<file path="config.mk">
export PLATFORM = ihp-sg13g2
export DESIGN_NAME = seq_magnitude_comparator
export DESIGN_NICKNAME = d
export VERILOG_FILES = /design/src/rtl/cmp_pkg.sv /design/src/rtl/cmp_chunk.sv /design/src/rtl/seq_magnitude_comparator.sv
export SDC_FILE = /design/constraint.sdc
export NUM_CORES = 1
export LEC_CHECK = 0
export BUFFER_PORTS_ARGS = -buffer_cell sg13g2_buf_2
export CAP_MARGIN = 20
export CORE_UTILIZATION = 49
export DETAILED_ROUTE_END_ITERATION = 8
export PLACE_DENSITY = 0.85
export SYNTH_ARGS = -nofsm -noshare
export SYNTH_HDL_FRONTEND = slang
export SYNTH_SLANG_ARGS = --single-unit
</file>
<file path="constraint.sdc">
create_clock -name clk -period 1.2 [get_ports clk]
set_input_delay 0.24 -clock clk [delete_from_list [all_inputs] [get_ports clk]]
set_output_delay 0.24 -clock clk [all_outputs]
set_load 0.02 [all_outputs]
</file>
<file path="src/rtl/cmp_pkg.sv">
// Shared encodings for the sequential magnitude comparator:
// FSM state constants and one-hot result constants {gt, eq, lt}.
package cmp_pkg;

  localparam logic [1:0] ST_IDLE = 2'd0;
  localparam logic [1:0] ST_CMP  = 2'd1;
  localparam logic [1:0] ST_DONE = 2'd2;

  localparam logic [2:0] RES_GT = 3'b100;
  localparam logic [2:0] RES_EQ = 3'b010;
  localparam logic [2:0] RES_LT = 3'b001;

endpackage

</file>
<file path="src/rtl/cmp_chunk.sv">
// Combinational CHUNK-bit unsigned comparator used for one slice per cycle.
module cmp_chunk #(
  parameter int CHUNK = 4
) (
  input  logic [CHUNK-1:0] a,
  input  logic [CHUNK-1:0] b,
  output logic             chunk_gt,
  output logic             chunk_eq
);

  assign chunk_gt = (a > b);
  assign chunk_eq = (a == b);

endmodule

</file>
<file path="src/rtl/seq_magnitude_comparator.sv">
// Multi-cycle magnitude comparator: captures A/B on start, compares one
// CHUNK-bit slice per cycle from the MSB end, and reports one-hot gt/eq/lt
// with a single-cycle done pulse.
//
// Handshake: start is sampled only while idle; an accepted start launches one
// operation, busy stays high until the done cycle inclusive, and any start
// seen while busy is dropped (no queuing).
//
// Optional build macro SEQ_CMP_EARLY_EXIT_EN: when defined, the compare ends
// on the first differing chunk instead of always walking all NCHUNK chunks.
// Results are identical in both builds; only done/busy timing differs.
module seq_magnitude_comparator
  import cmp_pkg::*;
#(
  parameter int WIDTH = 16,
  parameter int CHUNK = 4
) (
  input  logic             clk,
  input  logic             rst_n,
  input  logic             start,
  input  logic [WIDTH-1:0] a,
  input  logic [WIDTH-1:0] b,
  input  logic             is_signed,
  output logic             busy,
  output logic             done,
  output logic             gt,
  output logic             eq,
  output logic             lt
);

  localparam int NCHUNK = WIDTH / CHUNK;
  localparam int IDX_W  = (NCHUNK > 1) ? $clog2(NCHUNK) : 1;
  // Flipping the sign bit maps two's-complement order onto unsigned order.
  localparam logic [WIDTH-1:0] MSB_MASK = WIDTH'(1) << (WIDTH - 1);

  logic [1:0]       state_q;
  logic [1:0]       state_d;
  logic [WIDTH-1:0] a_q;
  logic [WIDTH-1:0] b_q;
  logic [IDX_W-1:0] idx_q;
  logic             found_q;    // a differing chunk has already been seen
  logic [2:0]       res_q;      // frozen result of the first difference
  logic [2:0]       res_out_q;  // result presented on gt/eq/lt

  logic [CHUNK-1:0] a_chunk;
  logic [CHUNK-1:0] b_chunk;
  logic             chunk_gt;
  logic             chunk_eq;
  logic             cmp_last;
  logic [2:0]       final_res;

  // Select the slice addressed by idx from both captured operands.
  always_comb begin
    a_chunk = '0;
    b_chunk = '0;
    for (int i = 0; i < NCHUNK; i++) begin
      if (idx_q == IDX_W'(i)) begin
        a_chunk = a_q[i*CHUNK +: CHUNK];
        b_chunk = b_q[i*CHUNK +: CHUNK];
      end
    end
  end

  cmp_chunk #(.CHUNK(CHUNK)) u_cmp_chunk (
    .a        (a_chunk),
    .b        (b_chunk),
    .chunk_gt (chunk_gt),
    .chunk_eq (chunk_eq)
  );

  // Decide whether this CMP cycle is the last one and what the result is.
  always_comb begin
`ifdef SEQ_CMP_EARLY_EXIT_EN
    cmp_last = (idx_q == '0) || (!found_q && !chunk_eq);
`else
    cmp_last = (idx_q == '0);
`endif
    if (found_q)       final_res = res_q;
    else if (!chunk_eq) final_res = chunk_gt ? RES_GT : RES_LT;
    else               final_res = RES_EQ;
  end

  // State register.
  always_ff @(posedge clk or negedge rst_n) begin
    if (!rst_n) state_q <= ST_IDLE;
    else        state_q <= state_d;
  end

  // Next-state logic.
  always_comb begin
    state_d = state_q;
    case (state_q)
      ST_IDLE: if (start) state_d = ST_CMP;
      ST_CMP:  if (cmp_last) state_d = ST_DONE;
      ST_DONE: state_d = ST_IDLE;
      default: state_d = ST_IDLE;
    endcase
  end

  // FSM outputs.
  always_comb begin
    busy = (state_q != ST_IDLE);
    done = (state_q == ST_DONE);
  end

  // Operand capture, chunk index walk, and result freeze/publish.
  always_ff @(posedge clk or negedge rst_n) begin
    if (!rst_n) begin
      a_q       <= '0;
      b_q       <= '0;
      idx_q     <= '0;
      found_q   <= 1'b0;
      res_q     <= '0;
      res_out_q <= '0;
    end else begin
      if (state_q == ST_IDLE && start) begin
        a_q     <= is_signed ? (a ^ MSB_MASK) : a;
        b_q     <= is_signed ? (b ^ MSB_MASK) : b;
        idx_q   <= IDX_W'(NCHUNK - 1);
        found_q <= 1'b0;
        res_q   <= '0;
      end else if (state_q == ST_CMP) begin
        if (!found_q && !chunk_eq) begin
          found_q <= 1'b1;
          res_q   <= chunk_gt ? RES_GT : RES_LT;
        end
        if (idx_q != '0) idx_q <= idx_q - IDX_W'(1);
        if (cmp_last) res_out_q <= final_res;
      end
    end
  end

  assign gt = res_out_q[2];
  assign eq = res_out_q[1];
  assign lt = res_out_q[0];

endmodule

</file>
-- Yosys cells after proc, flatten, opt, wreduce, memory -nomap -nowiden
Index checks and enable logic that the tools add are counted.
W data, S select, Z words.
- bits in registers: 43
- bits of input ports: 36
- output and inout port bits: 5
- logic and storage cells: 60
- add/subtract/negate cells: 1
- $lt $le $gt $ge: 1
- equality and inequality tests: 8
- multiplexer cells: 25
- bitwise logic cells: 3
- reductions and logical operators: 15
- operators by type and width (kind ; count):
    $mux W16 ; 2
    $mux W4 ; 8
    $mux W3 ; 6
    $mux W2 ; 5
    $reduce_bool A2 Y1 ; 5
    $eq A2 B2 Y1 const B ; 3
    $reduce_and A2 Y1 ; 3
    $eq A2 B1 Y1 const B ; 2
    $eq A4 B4 Y1 ; 1
    $gt A4 B4 Y1 ; 1
    $logic_not A2 Y1 ; 2
    $ne A2 B2 Y1 const B ; 2
    $pmux W2 S2 ; 1
    $mux W1 ; 3
    $not A1 Y1 ; 3
    $reduce_and A3 Y1 ; 1
    $logic_and A1 B1 Y1 ; 2
    $logic_not A1 Y1 ; 2
    $sub A2 B1 Y2 const B ; 1

-- Depth between registers and ports, before layout
Gate-level depths: netlist of run 1.
- word-level depth: 11
- depth in mapped cells: 8
- mapped depth without buffers: 6

-- Cells and area by module
From an unflattened synthesis of run 1, not the netlist that was laid out.
- cells, all modules: 141
- area, all modules: 3646.9 um^2
- modules (own cells, without submodules) (module ; instances ; cells each ; area each (um^2) ; sequential area each (um^2)):
    seq_magnitude_comparator ; 1 ; 126 ; 3503.6 ; 2057.5
    cmp_chunk ; 1 ; 15 ; 143.3 ; 0.0

-- Worst setup path after synthesis of run 1
OpenSTA, ideal clock, no wires.
- path kind: reg-to-reg
- start: reg idx_q[0]
- end: reg res_q[0]
- library setup time: 122 ps
- data arrival time: 1139 ps
- data required time: 1078 ps
- slack: -61 ps
- stages on the path, launching flop included: 9
- path buffers: 2
- period minus slack after synthesis: 1261 ps
- cell sequence: dfrbpq_1 buf_8 buf_16 mux4_1 xnor2_1 nand4_1 nor2b_1 and2_1 mux2_1
- cells in the longest elaborated chain, start to end: 10
- elaborated cells between the ends (all ways): 22
- classes of those cells: order compare (1); eq/ne (4); mux (12); reduce/logical (5)
- RTL lines (item ; line ; RTL):
    from (decl) ; seq_magnitude_comparator.sv:40 ; logic [IDX_W-1:0] idx_q;
    from (signal assigned) ; seq_magnitude_comparator.sv:119 ; idx_q <= IDX_W'(NCHUNK - 1);
    from (signal assigned) ; seq_magnitude_comparator.sv:127 ; if (idx_q != '0) idx_q <= idx_q - IDX_W'(1);
    $logic_not A2 Y1 ; seq_magnitude_comparator.sv:57 ; if (idx_q == IDX_W'(i)) begin
    $mux W4 (4 in series) ; seq_magnitude_comparator.sv:57 ;
    $gt A4 B4 Y1 / $eq A4 B4 Y1 (equally long branches) ; cmp_chunk.sv:11, cmp_chunk.sv:12 ;
    $mux W3 / $logic_not A1 Y1 (equally long branches) ; seq_magnitude_comparator.sv:125, seq_magnitude_comparator.sv:123 ;
    $mux W3 / $logic_and A1 B1 Y1 (equally long branches) ; seq_magnitude_comparator.sv:123 ; if (!found_q && !chunk_eq) begin
    $mux W3 / $reduce_bool A2 Y1 (equally long branches) ; n/a ;
    $mux W3 / $reduce_and A2 Y1 (equally long branches) ; n/a ;
    to (signal assigned) ; seq_magnitude_comparator.sv:125 ; res_q <= chunk_gt ? RES_GT : RES_LT;
    to (decl) ; seq_magnitude_comparator.sv:42 ; logic [2:0] res_q;
Parallel ways exist; a longest one is shown, timed or not. The select of a mux whose other input is x is not followed.
A chain may end at the register's enable or synchronous reset.

-- Final worst setup path of run 1
- start: reg idx_q[0]
- end: reg res_out_q[0]
- cells in the longest elaborated chain, start to end: 9
- elaborated cells between the ends (all ways): 18
- classes of those cells: order compare (1); eq/ne (4); mux (11); reduce/logical (2)
- RTL lines (item ; line ; RTL):
    $logic_not A2 Y1 ; seq_magnitude_comparator.sv:57, seq_magnitude_comparator.sv:76 ;
    $mux W4 (4 in series) ; seq_magnitude_comparator.sv:57 ;
    $gt A4 B4 Y1 ; cmp_chunk.sv:11 ; assign chunk_gt = (a > b);
    $mux W3 (2 in series) ; seq_magnitude_comparator.sv:79 ; else if (!chunk_eq) final_res = chunk_gt ? RES_GT : RES_LT;
    $mux W3 ; seq_magnitude_comparator.sv:78 ; if (found_q) final_res = res_q;
    to (signal assigned) ; seq_magnitude_comparator.sv:128 ; if (cmp_last) res_out_q <= final_res;
    to (decl) ; seq_magnitude_comparator.sv:43 ; logic [2:0] res_out_q;
Parallel ways exist; a longest one is shown, timed or not.

==> summary.md, run 1 <==
| Metric | Value |
|---|---|
| Count leader, synth | `dfrbpq_1` |
| Final worst slack | `-0.197 ns` |
| Share of cells above drive strength 1 | `0.297` |
| Vias in the first global route | `about 1500` |
| Worst VDD drop | `approximately 10000 uV` |
| Inst Count DP | `roughly 200` |
| Synthesized net count | `roughly 180` |
| Max-fanout violation count | `0` |
| Final Wtd Congestion | `between 0.5 and 0.6` |
| Critical path startpoint category | `flip-flop` |
| Psw | `approximately 1500 uW` |
| Post-DRT Antenna Nets | `0` |
| Synthesized area | `about 3600 sq um` |
| Largest net degree at the start of global routing | `9` |
| Final Hold Viols | `0` |
| Worst setup EP type | `flip-flop` |
| Primary FF master, synth | `dfrbpq_1` |
| DR DRC count | `0` |
| Final worst path period share | `1.16` |
| Top cell type's share of synthesized area | `0.574` |
| Commonest cells in the netlist | `dfrbpq_1 (42), mux2_1 (32), o21ai_1 (9)` |
| Die Wd | `around 120 microns` |
| Post-Route WL | `5760 microns` |
| Comb pwr share | `0.370` |
| Io pins | `~40` |
| Pleak | `between 0.2 and 0.25 uW` |
| Min-delay src | `start` |
| Max H-tree Level | `3` |
| R2R depth | `7` |
| Fmax | `between 700 and 800 MHz` |
| Slew Limit Fails | `0` |
| Routed WL per cell | `roughly 26 microns` |
| Unrepaired setup endpoints after global routing | `true` |
| Post-synthesis sequential area ratio | `0.574` |
| Syn Area/Cell | `~25 sq um` |
| GR Util All Layers | `0.0598` |
| Layout Skew | `between 0.006 and 0.007 ns` |
| Cells taking the most area after synthesis | `dfrbpq_1 (57%), mux2_1 (16%), mux4_1 (8.5%)` |
| Clock root buffer | `buf_4` |
| Worst hold path depth | `2` |
| Number of cells in the finished layout apart from fillers | `approximately 220` |
| Critical path class | `flip-flop to flip-flop` |
| Clock transition at path regs | `0.05 ns` |
| Hold Path End | `found_q` |
| Drt via density | `6.03` |
| Yosys warning count | `1` |
| Hold Path Class | `primary input to flip-flop` |
| Clk Latency, worst-skew pair | `about 0.23 ns` |
| Reported max-cap violation count | `0` |
| Area Growth Syn to Fin | `19.5%` |
| First-pass DRT Iterations | `4` |
| Switching Share | `0.251` |
| Total Die Area | `14500 sq um` |
| Final Power | `between 5000 and 6000 uW` |
| Flop-to-flop setup slack | `-0.20 ns` |
| GRT overflow | `0` |
| Min Tclk post-route | `around 1.4 ns` |
| Chip Height | `121 microns` |
| Antenna cells | `0` |
| Core footprint | `between 7000 and 8000 sq um` |
| Bufs on Longest Clock Path | `2` |
| Worst reg2reg path endpoint | `res_out_q[0]` |
| Tap Cells | `0` |
| Global-route wire length before repair | `approximately 9400 microns` |
| Status | `complete, but fails checks` |
| Worst rel slew slack | `0.896` |
| Post-synth top area cell | `dfrbpq_1` |
| Initial antenna violation count | `0` |
| Worst-Margin Slew | `approximately 0.26 ns` |
| Flop pwr share | `0.527` |
| Row count | `22` |
| CTS tree | `done` |
| Failing checks | `setup timing` |
| Final #Nets | `roughly 250` |
| CTS Buf Count | `9` |
| WP data required | `approximately 1.3 ns` |
| Internal power | `between 4000 and 5000 uW` |
| Final setup vio count | `6` |
| Vias | `between 1000 and 1500` |
| Crit Reg-Reg Startpoint | `idx_q[0]` |
| Final HPWL DP | `4430 microns` |
| WP data arrival | `~1.5 ns` |
| Initial Util | `0.508` |
| CTS Sinks | `42` |
| CP Max Fanout | `6` |
| Port Buffer Count | `40` |
| Iter 0 DRT Violations | `124` |
| Cell count after synthesis | `145` |
| Register bit total from synthesis | `42` |
| Clock power frac | `0.102` |
| PwrDens | `~1400 nW/um^2` |
| Cell variety after synth | `23` |
## sequential cells by signal, summed over array words and instances, names as in the netlist
signal / count
a_q: 16
b_q: 16
found_q: 1
idx_q: 2
res_out_q: 3
res_q: 2
state_q: 2
## layout by cell type (no fill, tap or decap), types with 2 or more instances in the layout
| cell | n |
|---|---|
| a21o_1 | 2 |
| a21oi_1 | 7 |
| and2_1 | 2 |
| buf_1 | 17 |
| buf_2 | 48 |
| buf_4 | 12 |
| dfrbpq_1 | 41 |
| inv_1 | 9 |
| mux2_1 | 32 |
| mux4_1 | 8 |
| nand2_1 | 7 |
| nand2b_1 | 4 |
| nor2_1 | 2 |
| nor2b_1 | 5 |
| nor3_2 | 2 |
| o21ai_1 | 9 |
| xnor2_1 | 6 |
## what timing repair did
action / 4_1_cts / 5_1_grt
hold buffers: 0 / 0
setup buffers: 1 / 2
pin swaps: 5 / 5
resized for setup: 2 / 1
endpoints found under the setup margin: 5 / 6
## worst max-delay path by stage
stage | start | endpoint | slack [ns]
after global routing | idx_q[0] | res_out_q[0] | -0.23
after floorplan | idx_q[0] | res_q[2] | -0.05
after detailed placement | idx_q[0] | res_out_q[0] | -0.12
after CTS | idx_q[0] | res_out_q[0] | -0.09
final | idx_q[0] | res_out_q[0] | -0.20
after global placement | idx_q[0] | res_q[2] | -0.05
## metrics by stage
stage	worst slack, ns	hold WS [ns]	area (sq um)	setup TNS, ns	utilization
2_1_floorplan	-0.0534	0.262	3590	-0.129	-
3_3_place_gp	-0.0488	0.281	4090	-0.146	0.579
3_5_place_dp	-0.119	0.284	4090	-0.414	0.579
4_1_cts	-0.0910	0.174	4270	-0.282	0.604
5_1_grt	-0.229	0.167	4290	-1.08	0.607
6_report	-0.197	0.177	4290	-0.760	0.607
## final cells by class
class                   instances  area, sq um
multi-input cells              93         1420
inverters                       3         16.3
clock inverters                 6         32.7
fillers                       341         2780
clock buffers                   9          131
flip-flops and latches         42         2060
repair buffers                 69          626
## kinds of logic (layout without fill, tap and decap cells)
logic type | count (synthesis) | after routing | synth area share
xor gates and xnor gates | 6 | 6 | 0.0243
muxes | 40 | 40 | 0.247
DFF | 42 | 42 | 0.574
and+or+nand+nor | 28 | 28 | 0.0693
AOI/OAI and AO/OA | 19 | 19 | 0.0516
buffers and inverters | 10 | 87 | 0.0344
## power by group through the flow
| stage | Combinational, uW | Clock (uW) | Sequential (uW) |
|---|---|---|---|
| floorplan | 1660 | 0 | 3050 |
| global placement | 2030 | 0 | 3130 |
| detailed placement | 2080 | 0 | 3130 |
| CTS | 2110 | 610 | 3110 |
| global route | 2370 | 664 | 3180 |
| finish | 2180 | 603 | 3100 |
## worst max-delay path: stages, from the launching register on
cell      delay [ns]
dfrbpq_2        0.20
buf_8           0.09
mux4_1          0.24
nand2b_1        0.11
o21ai_1         0.20
a21oi_1         0.13
nor3_2          0.16
a21o_1          0.14
## per-layer routing
| layer | track usage | wire (microns) | vias to the layer above |
|---|---|---|---|
| Metal3 | 0.0943 | 2500 | 31 |
| Metal5 | 0 | 0 | - |
| Metal2 | 0.149 | 3120 | 594 |
| Metal4 | 0.00198 | 141 | 0 |
| Metal1 | - | - | 713 |
(Power assumes the default switching activity.)
==> run 2: changes to the inputs <==
--- a/config.mk
+++ b/config.mk
@@ -7,9 +7,11 @@
 export LEC_CHECK = 0
 export BUFFER_PORTS_ARGS = -buffer_cell sg13g2_buf_2
 export CAP_MARGIN = 20
+export CORE_ASPECT_RATIO = 1.25
 export CORE_UTILIZATION = 49
 export DETAILED_ROUTE_END_ITERATION = 8
 export PLACE_DENSITY = 0.85
 export SYNTH_ARGS = -nofsm -noshare
 export SYNTH_HDL_FRONTEND = slang
 export SYNTH_SLANG_ARGS = --single-unit
+export TNS_END_PERCENT = 100
==> run 2 against run 1 <==
Net effect:
- the run still ends with setup timing unresolved
- clock power up 1%
- first-iteration DRC count down 48%
- critical endpoint unchanged
- combinational power about the same
- total power up 0.18%
- highest routed layer unchanged
==> summary.md, run 2 (synthesis gave the netlist of run 1 again) <==
| Metric | Value |
|---|---|
| Status | `complete, but fails checks (unchanged)` |
| Failing checks | `setup timing (unchanged)` |
| Psw | `1490 uW (was 1470 uW)` |
| CTS tree | `done (unchanged)` |
| WP data arrival | `1.42 ns (was 1.51 ns)` |
| Final worst path period share | `1.09 (was 1.16)` |
| Io pins | `41 (unchanged)` |
| Routed wl Metal3 | `2190 microns (was 2500 microns)` |
| GR Util All Layers | `0.0626 (was 0.0598)` |
| Final setup vio count | `4 (was 6)` |
| Clock root buffer | `buf_4 (unchanged)` |
| Internal power | `4400 uW (was 4410 uW)` |
| Min Tclk post-route | `1.31 ns (was 1.40 ns)` |
| Final worst slack | `-0.106 ns (was -0.197 ns)` |
| Clock power frac | `0.103 (was 0.102)` |
| Fmax | `766 MHz (was 716 MHz)` |
| Largest net degree at the start of global routing | `9 (unchanged)` |
| DR DRC count | `0 (unchanged)` |
| Clk Latency, worst-skew pair | `0.23 ns (about the same)` |
| Die Wd | `112 microns (was 121 microns)` |
| Final Wtd Congestion | `0.494 (was 0.507)` |
| Slew Limit Fails | `0 (unchanged)` |
| Most common cell after layout, fill and taps aside | `buf_2 (unchanged)` |
| Hold Path Class | `primary input to flip-flop (unchanged)` |
| Max-fanout violation count | `0 (unchanged)` |
| Critical path startpoint category | `flip-flop (unchanged)` |
| Area Growth Syn to Fin | `18.9% (was 19.5%)` |
| Hold_buf cts | `0 (unchanged)` |
| Antenna cells | `0 (unchanged)` |
| Pleak | `0.194 uW (was 0.205 uW)` |
| Number of cells in the finished layout apart from fillers | `220 (was 222)` |
| Unrepaired setup endpoints after global routing | `true (unchanged)` |
| WP data required | `1.31 ns (about the same)` |
| Post-Route WL | `6220 microns (was 5760 microns)` |
| Tap Cells | `0 (unchanged)` |
| Final HPWL DP | `4990 microns (was 4430 microns)` |
| Switching Share | `0.254 (was 0.251)` |
| Global-route wire length before repair | `9730 microns (was 9370 microns)` |
| GRT overflow | `0 (unchanged)` |
| CTS Sinks | `42 (unchanged)` |
| Bufs on Longest Clock Path | `2 (unchanged)` |
| Final Hold Viols | `0 (unchanged)` |
| Max H-tree Level | `3 (unchanged)` |
| Initial Util | `0.521 (was 0.508)` |
| Worst VDD drop | `6180 uV (was 10200 uV)` |
| Flop pwr share | `0.527 (about the same)` |
| Drt via density | `6.09 (was 6.03)` |
| Vias in the first global route | `1485 (was 1486)` |
| Routed WL per cell | `28.3 microns (was 25.9 microns)` |
| Core footprint | `6880 sq um (was 7070 sq um)` |
| Placed Area | `4070 sq um (was 4090 sq um)` |
| Most frequent cells in the layout | `buf_2 (46), dfrbpq_1 (41), mux2_1 (32) (was buf_2 (48), dfrbpq_1 (41), mux2_1 (32))` |
| Register area | `2060 sq um (unchanged)` |
| Clock transition at path regs | `0.05 ns (about the same)` |
| Row count | `24 (was 22)` |
| Initial antenna violation count | `0 (unchanged)` |
| Setup tns final | `-0.369 ns (was -0.760 ns)` |
| Vias | `1340 (was 1338)` |
| Reported max-cap violation count | `0 (unchanged)` |
| Comb pwr share | `0.369 (was 0.370)` |
| CP Max Fanout | `8 (was 6)` |
| Metal4 WL | `115 microns (was 141 microns)` |
| Final #Nets | `252 (was 254)` |
| Post-DRT Antenna Nets | `0 (unchanged)` |
| Top Registers | `a_q x16, b_q x16, res_out_q x3 (unchanged)` |
| Chip Height | `131 microns (was 121 microns)` |
| Metal2 Wirelength | `3910 microns (was 3120 microns)` |
| First-pass DRT Iterations | `4 (unchanged)` |
| PwrDens | `1380 nW/um^2 (was 1370 nW/um^2)` |
| Iter 0 DRT Violations | `64 (was 124)` |
| Layout filler cell count | `323 (was 341)` |
| Design Area, Final | `4260 sq um (was 4290 sq um)` |
| Port Buffer Count | `40 (unchanged)` |
| Total Die Area | `14600 sq um (was 14500 sq um)` |
| Worst-Margin Slew | `0.216 ns (was 0.262 ns)` |
| CTS Buf Count | `9 (unchanged)` |
| Critical path class | `flip-flop to flip-flop (unchanged)` |
| Worst setup EP type | `flip-flop (unchanged)` |
| Inst Count DP | `203 (was 204)` |
| Layout Skew | `0.00572 ns (was 0.00640 ns)` |
| Area of the multi-input gates | `1420 sq um (about the same)` |
| Share of cells above drive strength 1 | `0.291 (was 0.297)` |
| Worst rel slew slack | `0.914 (was 0.896)` |
[run 2: changes by cell type in the layout (fill, tap and decap cells not counted)]
cell / previous run / this run
nor2_2: 1 / 2
nor2_1: 2 / 1
buf_4: 12 / 11
buf_2: 48 / 46
buf_1: 17 / 18
[run 2: critical path, stage by stage, from the launching register on]
cell and delay (ns):
dfrbpq_2 0.20, buf_8 0.10, mux4_1 0.24, nand2b_1 0.09
o21ai_1 0.16, a21oi_1 0.12, nor3_2 0.14, a21o_1 0.14
[run 2: metal layers]
layer   vias to the layer above  share of wire  GRT usage
Metal4                        0          0.018   0.000641
Metal2                      605           0.63      0.183
Metal1                      714              -          -
Metal5                        -              0          0
Metal3                       21           0.35     0.0790
[run 2: final cells by class]
| class | instances | area share |
|---|---|---|
| Clock buffer | 9 | 0.0306 |
| Clock inverter | 6 | 0.00766 |
| Inverter | 3 | 0.00383 |
| Multi-Input combinational cell | 93 | 0.334 |
| Sequential cell | 42 | 0.483 |
| Timing Repair Buffer | 67 | 0.141 |
[run 2: worst paths after layout]
check,startpoint,endpoint,slack [ns],depth (start not counted)
setup / recovery,idx_q[0],res_out_q[0],-0.11,7
hold / removal,start,found_q,0.19,2
setup reg to reg,idx_q[0],res_out_q[0],-0.11,7
hold reg to reg,a_q[15],a_q[15],0.29,2
max in group asynchronous,rst_n,a_q[6],0.61,3
min in group asynchronous,rst_n,b_q[1],0.21,1
[run 2: power by group through the flow]
| stage | Clock, uW | Sequential [uW] | Combinational (uW) |
|---|---|---|---|
| 6_report | 609 | 3110 | 2180 |
| 3_3_place_gp | 0 | 3120 | 1990 |
| 4_1_cts | 614 | 3120 | 2150 |
| 2_1_floorplan | 0 | 3050 | 1660 |
| 5_1_grt | 679 | 3170 | 2370 |
| 3_5_place_dp | 0 | 3140 | 2110 |
[run 2: through the flow]
stage	setup WS [ns]	hold slack [ns]	total power, uW	util
finish	-0.106	0.189	5890	0.620
global route	-0.174	0.176	6220	0.620
CTS	-0.119	0.180	5890	0.617
detailed placement	-0.105	0.285	5250	0.591
global placement	-0.0211	0.276	5110	0.591
floorplan	-0.0534	0.262	4710	-
[run 2: repair_timing]
action,in CTS,in global routing
pin swaps,5,5
resized for setup,3,3
setup endpoints to repair,5,7
setup buffers,1,1
==> run 3: changes to the inputs <==
--- a/config.mk
+++ b/config.mk
@@ -5,12 +5,13 @@
 export SDC_FILE = /design/constraint.sdc
 export NUM_CORES = 1
 export LEC_CHECK = 0
-export BUFFER_PORTS_ARGS = -buffer_cell sg13g2_buf_2
 export CAP_MARGIN = 20
 export CORE_ASPECT_RATIO = 1.25
-export CORE_UTILIZATION = 49
+export CORE_UTILIZATION = 57
+export CTS_BUF_LIST = sg13g2_buf_8
 export DETAILED_ROUTE_END_ITERATION = 8
-export PLACE_DENSITY = 0.85
+export DONT_BUFFER_PORTS = 1
+export PLACE_DENSITY = 0.88
 export SYNTH_ARGS = -nofsm -noshare
 export SYNTH_HDL_FRONTEND = slang
 export SYNTH_SLANG_ARGS = --single-unit
==> run 3 against run 2 <==
Net effect:
- sequential share of layout area increased by 3.6 points
- fmax decreased by 2.2%
- wire length decreased by 13%
- cell count decreased by 22%
- via count decreased by 11%
- clock skew decreased by 0.00064 ns
- the flow still finishes with violations (setup timing)
- worst hold slack got worse by 0.049 ns
- count of clock-buffer cells in the layout unchanged
==> summary.md, run 3 (synthesis gave the netlist of run 1 again) <==
| Metric | Value |
|---|---|
| Status | `complete, but fails checks (unchanged)` |
| Failing checks | `setup timing (unchanged)` |
| Worst reg2reg path endpoint | `res_out_q[0] (unchanged)` |
| Final Hold Viols | `0 (unchanged)` |
| Top Registers | `a_q x16, b_q x16, res_out_q x3 (unchanged)` |
| Port Buffer Count | `0 (was 40)` |
| GRT overflow | `0 (unchanged)` |
| Bufs on Longest Clock Path | `2 (unchanged)` |
| Core footprint | `6130 sq um (was 6880 sq um)` |
| CTS Sinks | `42 (unchanged)` |
| Fmax | `749 MHz (was 766 MHz)` |
| Iter 0 DRT Violations | `123 (was 64)` |
| Largest net degree at the start of global routing | `43 (was 9)` |
| CP max-delay cell | `mux4_1 (unchanged)` |
| Slew Limit Fails | `0 (unchanged)` |
| Hold Path Class | `primary input to flip-flop (unchanged)` |
| Post-Route WL | `5410 microns (was 6220 microns)` |
| Final worst slack | `-0.135 ns (was -0.106 ns)` |
| CTS Buf Count | `9 (unchanged)` |
| Clock root buffer | `buf_8 (was buf_4)` |
| Layout Skew | `0.00508 ns (was 0.00572 ns)` |
| Chip Height | `124 microns (was 131 microns)` |
| Io pins | `41 (unchanged)` |
| Max H-tree Level | `3 (unchanged)` |
| CP Max Fanout | `8 (unchanged)` |
| R2R depth | `9 (was 7)` |
| Drt via density | `6.94 (was 6.09)` |
| WP data arrival | `1.39 ns (was 1.42 ns)` |
| Final setup vio count | `4 (unchanged)` |
| Tap Cells | `0 (unchanged)` |
| Utilization after layout | `0.646 (was 0.620)` |
| Initial antenna violation count | `0 (unchanged)` |
| Area Growth Syn to Fin | `10.5% (was 18.9%)` |
| DR DRC count | `0 (unchanged)` |
| Global-route wire length before repair | `8500 microns (was 9730 microns)` |
| Unrepaired setup endpoints after global routing | `true (unchanged)` |
| CP cell instances | `buf_16 > mux4_1 > buf_2 > nor2b_1 > o21ai_1 > buf_1 > nor3_2 > nor3_2 > a21o_1 (was buf_8 > mux4_1 > nand2b_1 > o21ai_1 > a21oi_1 > nor3_2 > a21o_1)` |
| Max-fanout violation count | `0 (unchanged)` |
| Final HPWL DP | `4120 microns (was 4990 microns)` |
| First-pass DRT Iterations | `4 (unchanged)` |
| Worst path max stage delay | `0.23 ns (was 0.24 ns)` |
| Hold Path End | `found_q (unchanged)` |
| Clock transition at path regs | `0.03 ns (was 0.05 ns)` |
| Final worst path period share | `1.11 (was 1.09)` |
| Worst hold path depth | `1 (was 2)` |
| Min Tclk post-route | `1.34 ns (was 1.31 ns)` |
| Final #Nets | `203 (was 252)` |
| Metal2 Wirelength | `3000 microns (was 3910 microns)` |
| Row count | `23 (was 24)` |
| Routed wl Metal3 | `2270 microns (was 2190 microns)` |
| GR Util All Layers | `0.0609 (was 0.0626)` |
| Die Wd | `106 microns (was 112 microns)` |
| Worst rel slew slack | `0.912 (was 0.914)` |
| Antenna cells | `0 (unchanged)` |
| Most frequent cells in the layout | `dfrbpq_1 (41), mux2_1 (32), buf_8 (11), buf_1 (11) (was buf_2 (46), dfrbpq_1 (41), mux2_1 (32))` |
| Pre-CTS setup slack | `-0.0884 ns (was -0.105 ns)` |
| Post-DRT Antenna Nets | `0 (unchanged)` |
| Clk Latency, worst-skew pair | `0.17 ns (was 0.23 ns)` |
| WP data required | `1.25 ns (was 1.31 ns)` |
| Reported max-cap violation count | `0 (unchanged)` |
| Critical path class | `flip-flop to flip-flop (unchanged)` |
| Worst-Margin Slew | `0.221 ns (was 0.216 ns)` |
| CTS tree | `done (unchanged)` |
| Hold_buf cts | `0 (unchanged)` |
| Metal4 WL | `137 microns (was 115 microns)` |
| Initial Util | `0.585 (was 0.521)` |
| Total Die Area | `13100 sq um (was 14600 sq um)` |
| Critical path startpoint category | `flip-flop (unchanged)` |
| Crit path top cell by count | `nor3_2` |
| Min-delay src | `start (unchanged)` |
| Fin Hold WS | `0.141 ns (was 0.189 ns)` |
| Vias in the first global route | `1232 (was 1485)` |
| Share of cells above drive strength 1 | `0.135 (was 0.291)` |
| Final Wtd Congestion | `0.503 (was 0.494)` |
| Routed WL per cell | `31.6 microns (was 28.3 microns)` |
| Layout filler cell count | `269 (was 323)` |
| Flop-to-flop setup slack | `-0.14 ns (was -0.11 ns)` |
| Vias | `1186 (was 1340)` |
| Worst setup EP type | `flip-flop (unchanged)` |
| Setup tns final | `-0.471 ns (was -0.369 ns)` |
| Most common cell after layout, fill and taps aside | `dfrbpq_1 (was buf_2)` |
| Crit Reg-Reg Startpoint | `idx_q[0] (unchanged)` |
-- run 3: cell types whose count changed in the layout (fill, tap and decap cells not counted), moves of 7 or more --
cell and change:
buf_8 +10, buf_4 -10, buf_1 -7, buf_2 -43
-- run 3: critical path, delay by kind of cell (launching register included) --
family | cells | cell delay [ns]
buffers and inverters | 3 | 0.30
DFF | 1 | 0.20
and+or+nand+nor | 3 | 0.22
AOI/OAI and AO/OA | 2 | 0.27
muxes | 1 | 0.23
-- run 3: through the flow --
step | area [sq um] | instances
after floorplan | 3590 | 145
after global placement | 3670 | 155
after detailed placement | 3670 | 155
after CTS | 3940 | 170
after global routing | 3960 | 171
final | 3960 | 171
-- run 3: cell type report --
cell class              count  area (sq um)  area share
flip-flops and latches     42          2060       0.519
multi-input cells          93          1430       0.361
repair buffers             18           214      0.0540
clock buffers               9           212      0.0535
clock inverters             6          32.7     0.00824
inverters                   3          16.3     0.00412
-- run 3: per-layer routing --
| metal | share of wire | global-route usage | vias to the layer above |
|---|---|---|---|
| Metal1 | - | - | 610 |
| Metal2 | 0.56 | 0.159 | 554 |
| Metal3 | 0.42 | 0.0915 | 22 |
| Metal4 | 0.025 | 0 | 0 |
| Metal5 | 0 | 0 | - |
-- run 3: timing repair --
item / CTS / global route
endpoints found under the setup margin: 5 / 8
pin swaps: 4 / 7
resized for setup: 3 / 5
cloned: 0 / 0
setup buffers: 0 / 2
-- run 3: how the worst max path moves through the flow --
| stage | start | end | slack [ns] | cells after the start |
|---|---|---|---|---|
| floorplan | idx_q[0] | res_q[2] | -0.05 | 8 |
| global placement | idx_q[0] | res_out_q[0] | -0.02 | 7 |
| detailed placement | idx_q[0] | res_q[2] | -0.09 | 8 |
| CTS | idx_q[0] | res_out_q[0] | -0.10 | 8 |
| global route | idx_q[0] | res_q[0] | -0.22 | 9 |
| finish | idx_q[0] | res_out_q[0] | -0.14 | 9 |
Power of run 3 is left out: the tool's default activity adds up to more than one toggle a clock period on the data nets, which glitch-free logic cannot reach.
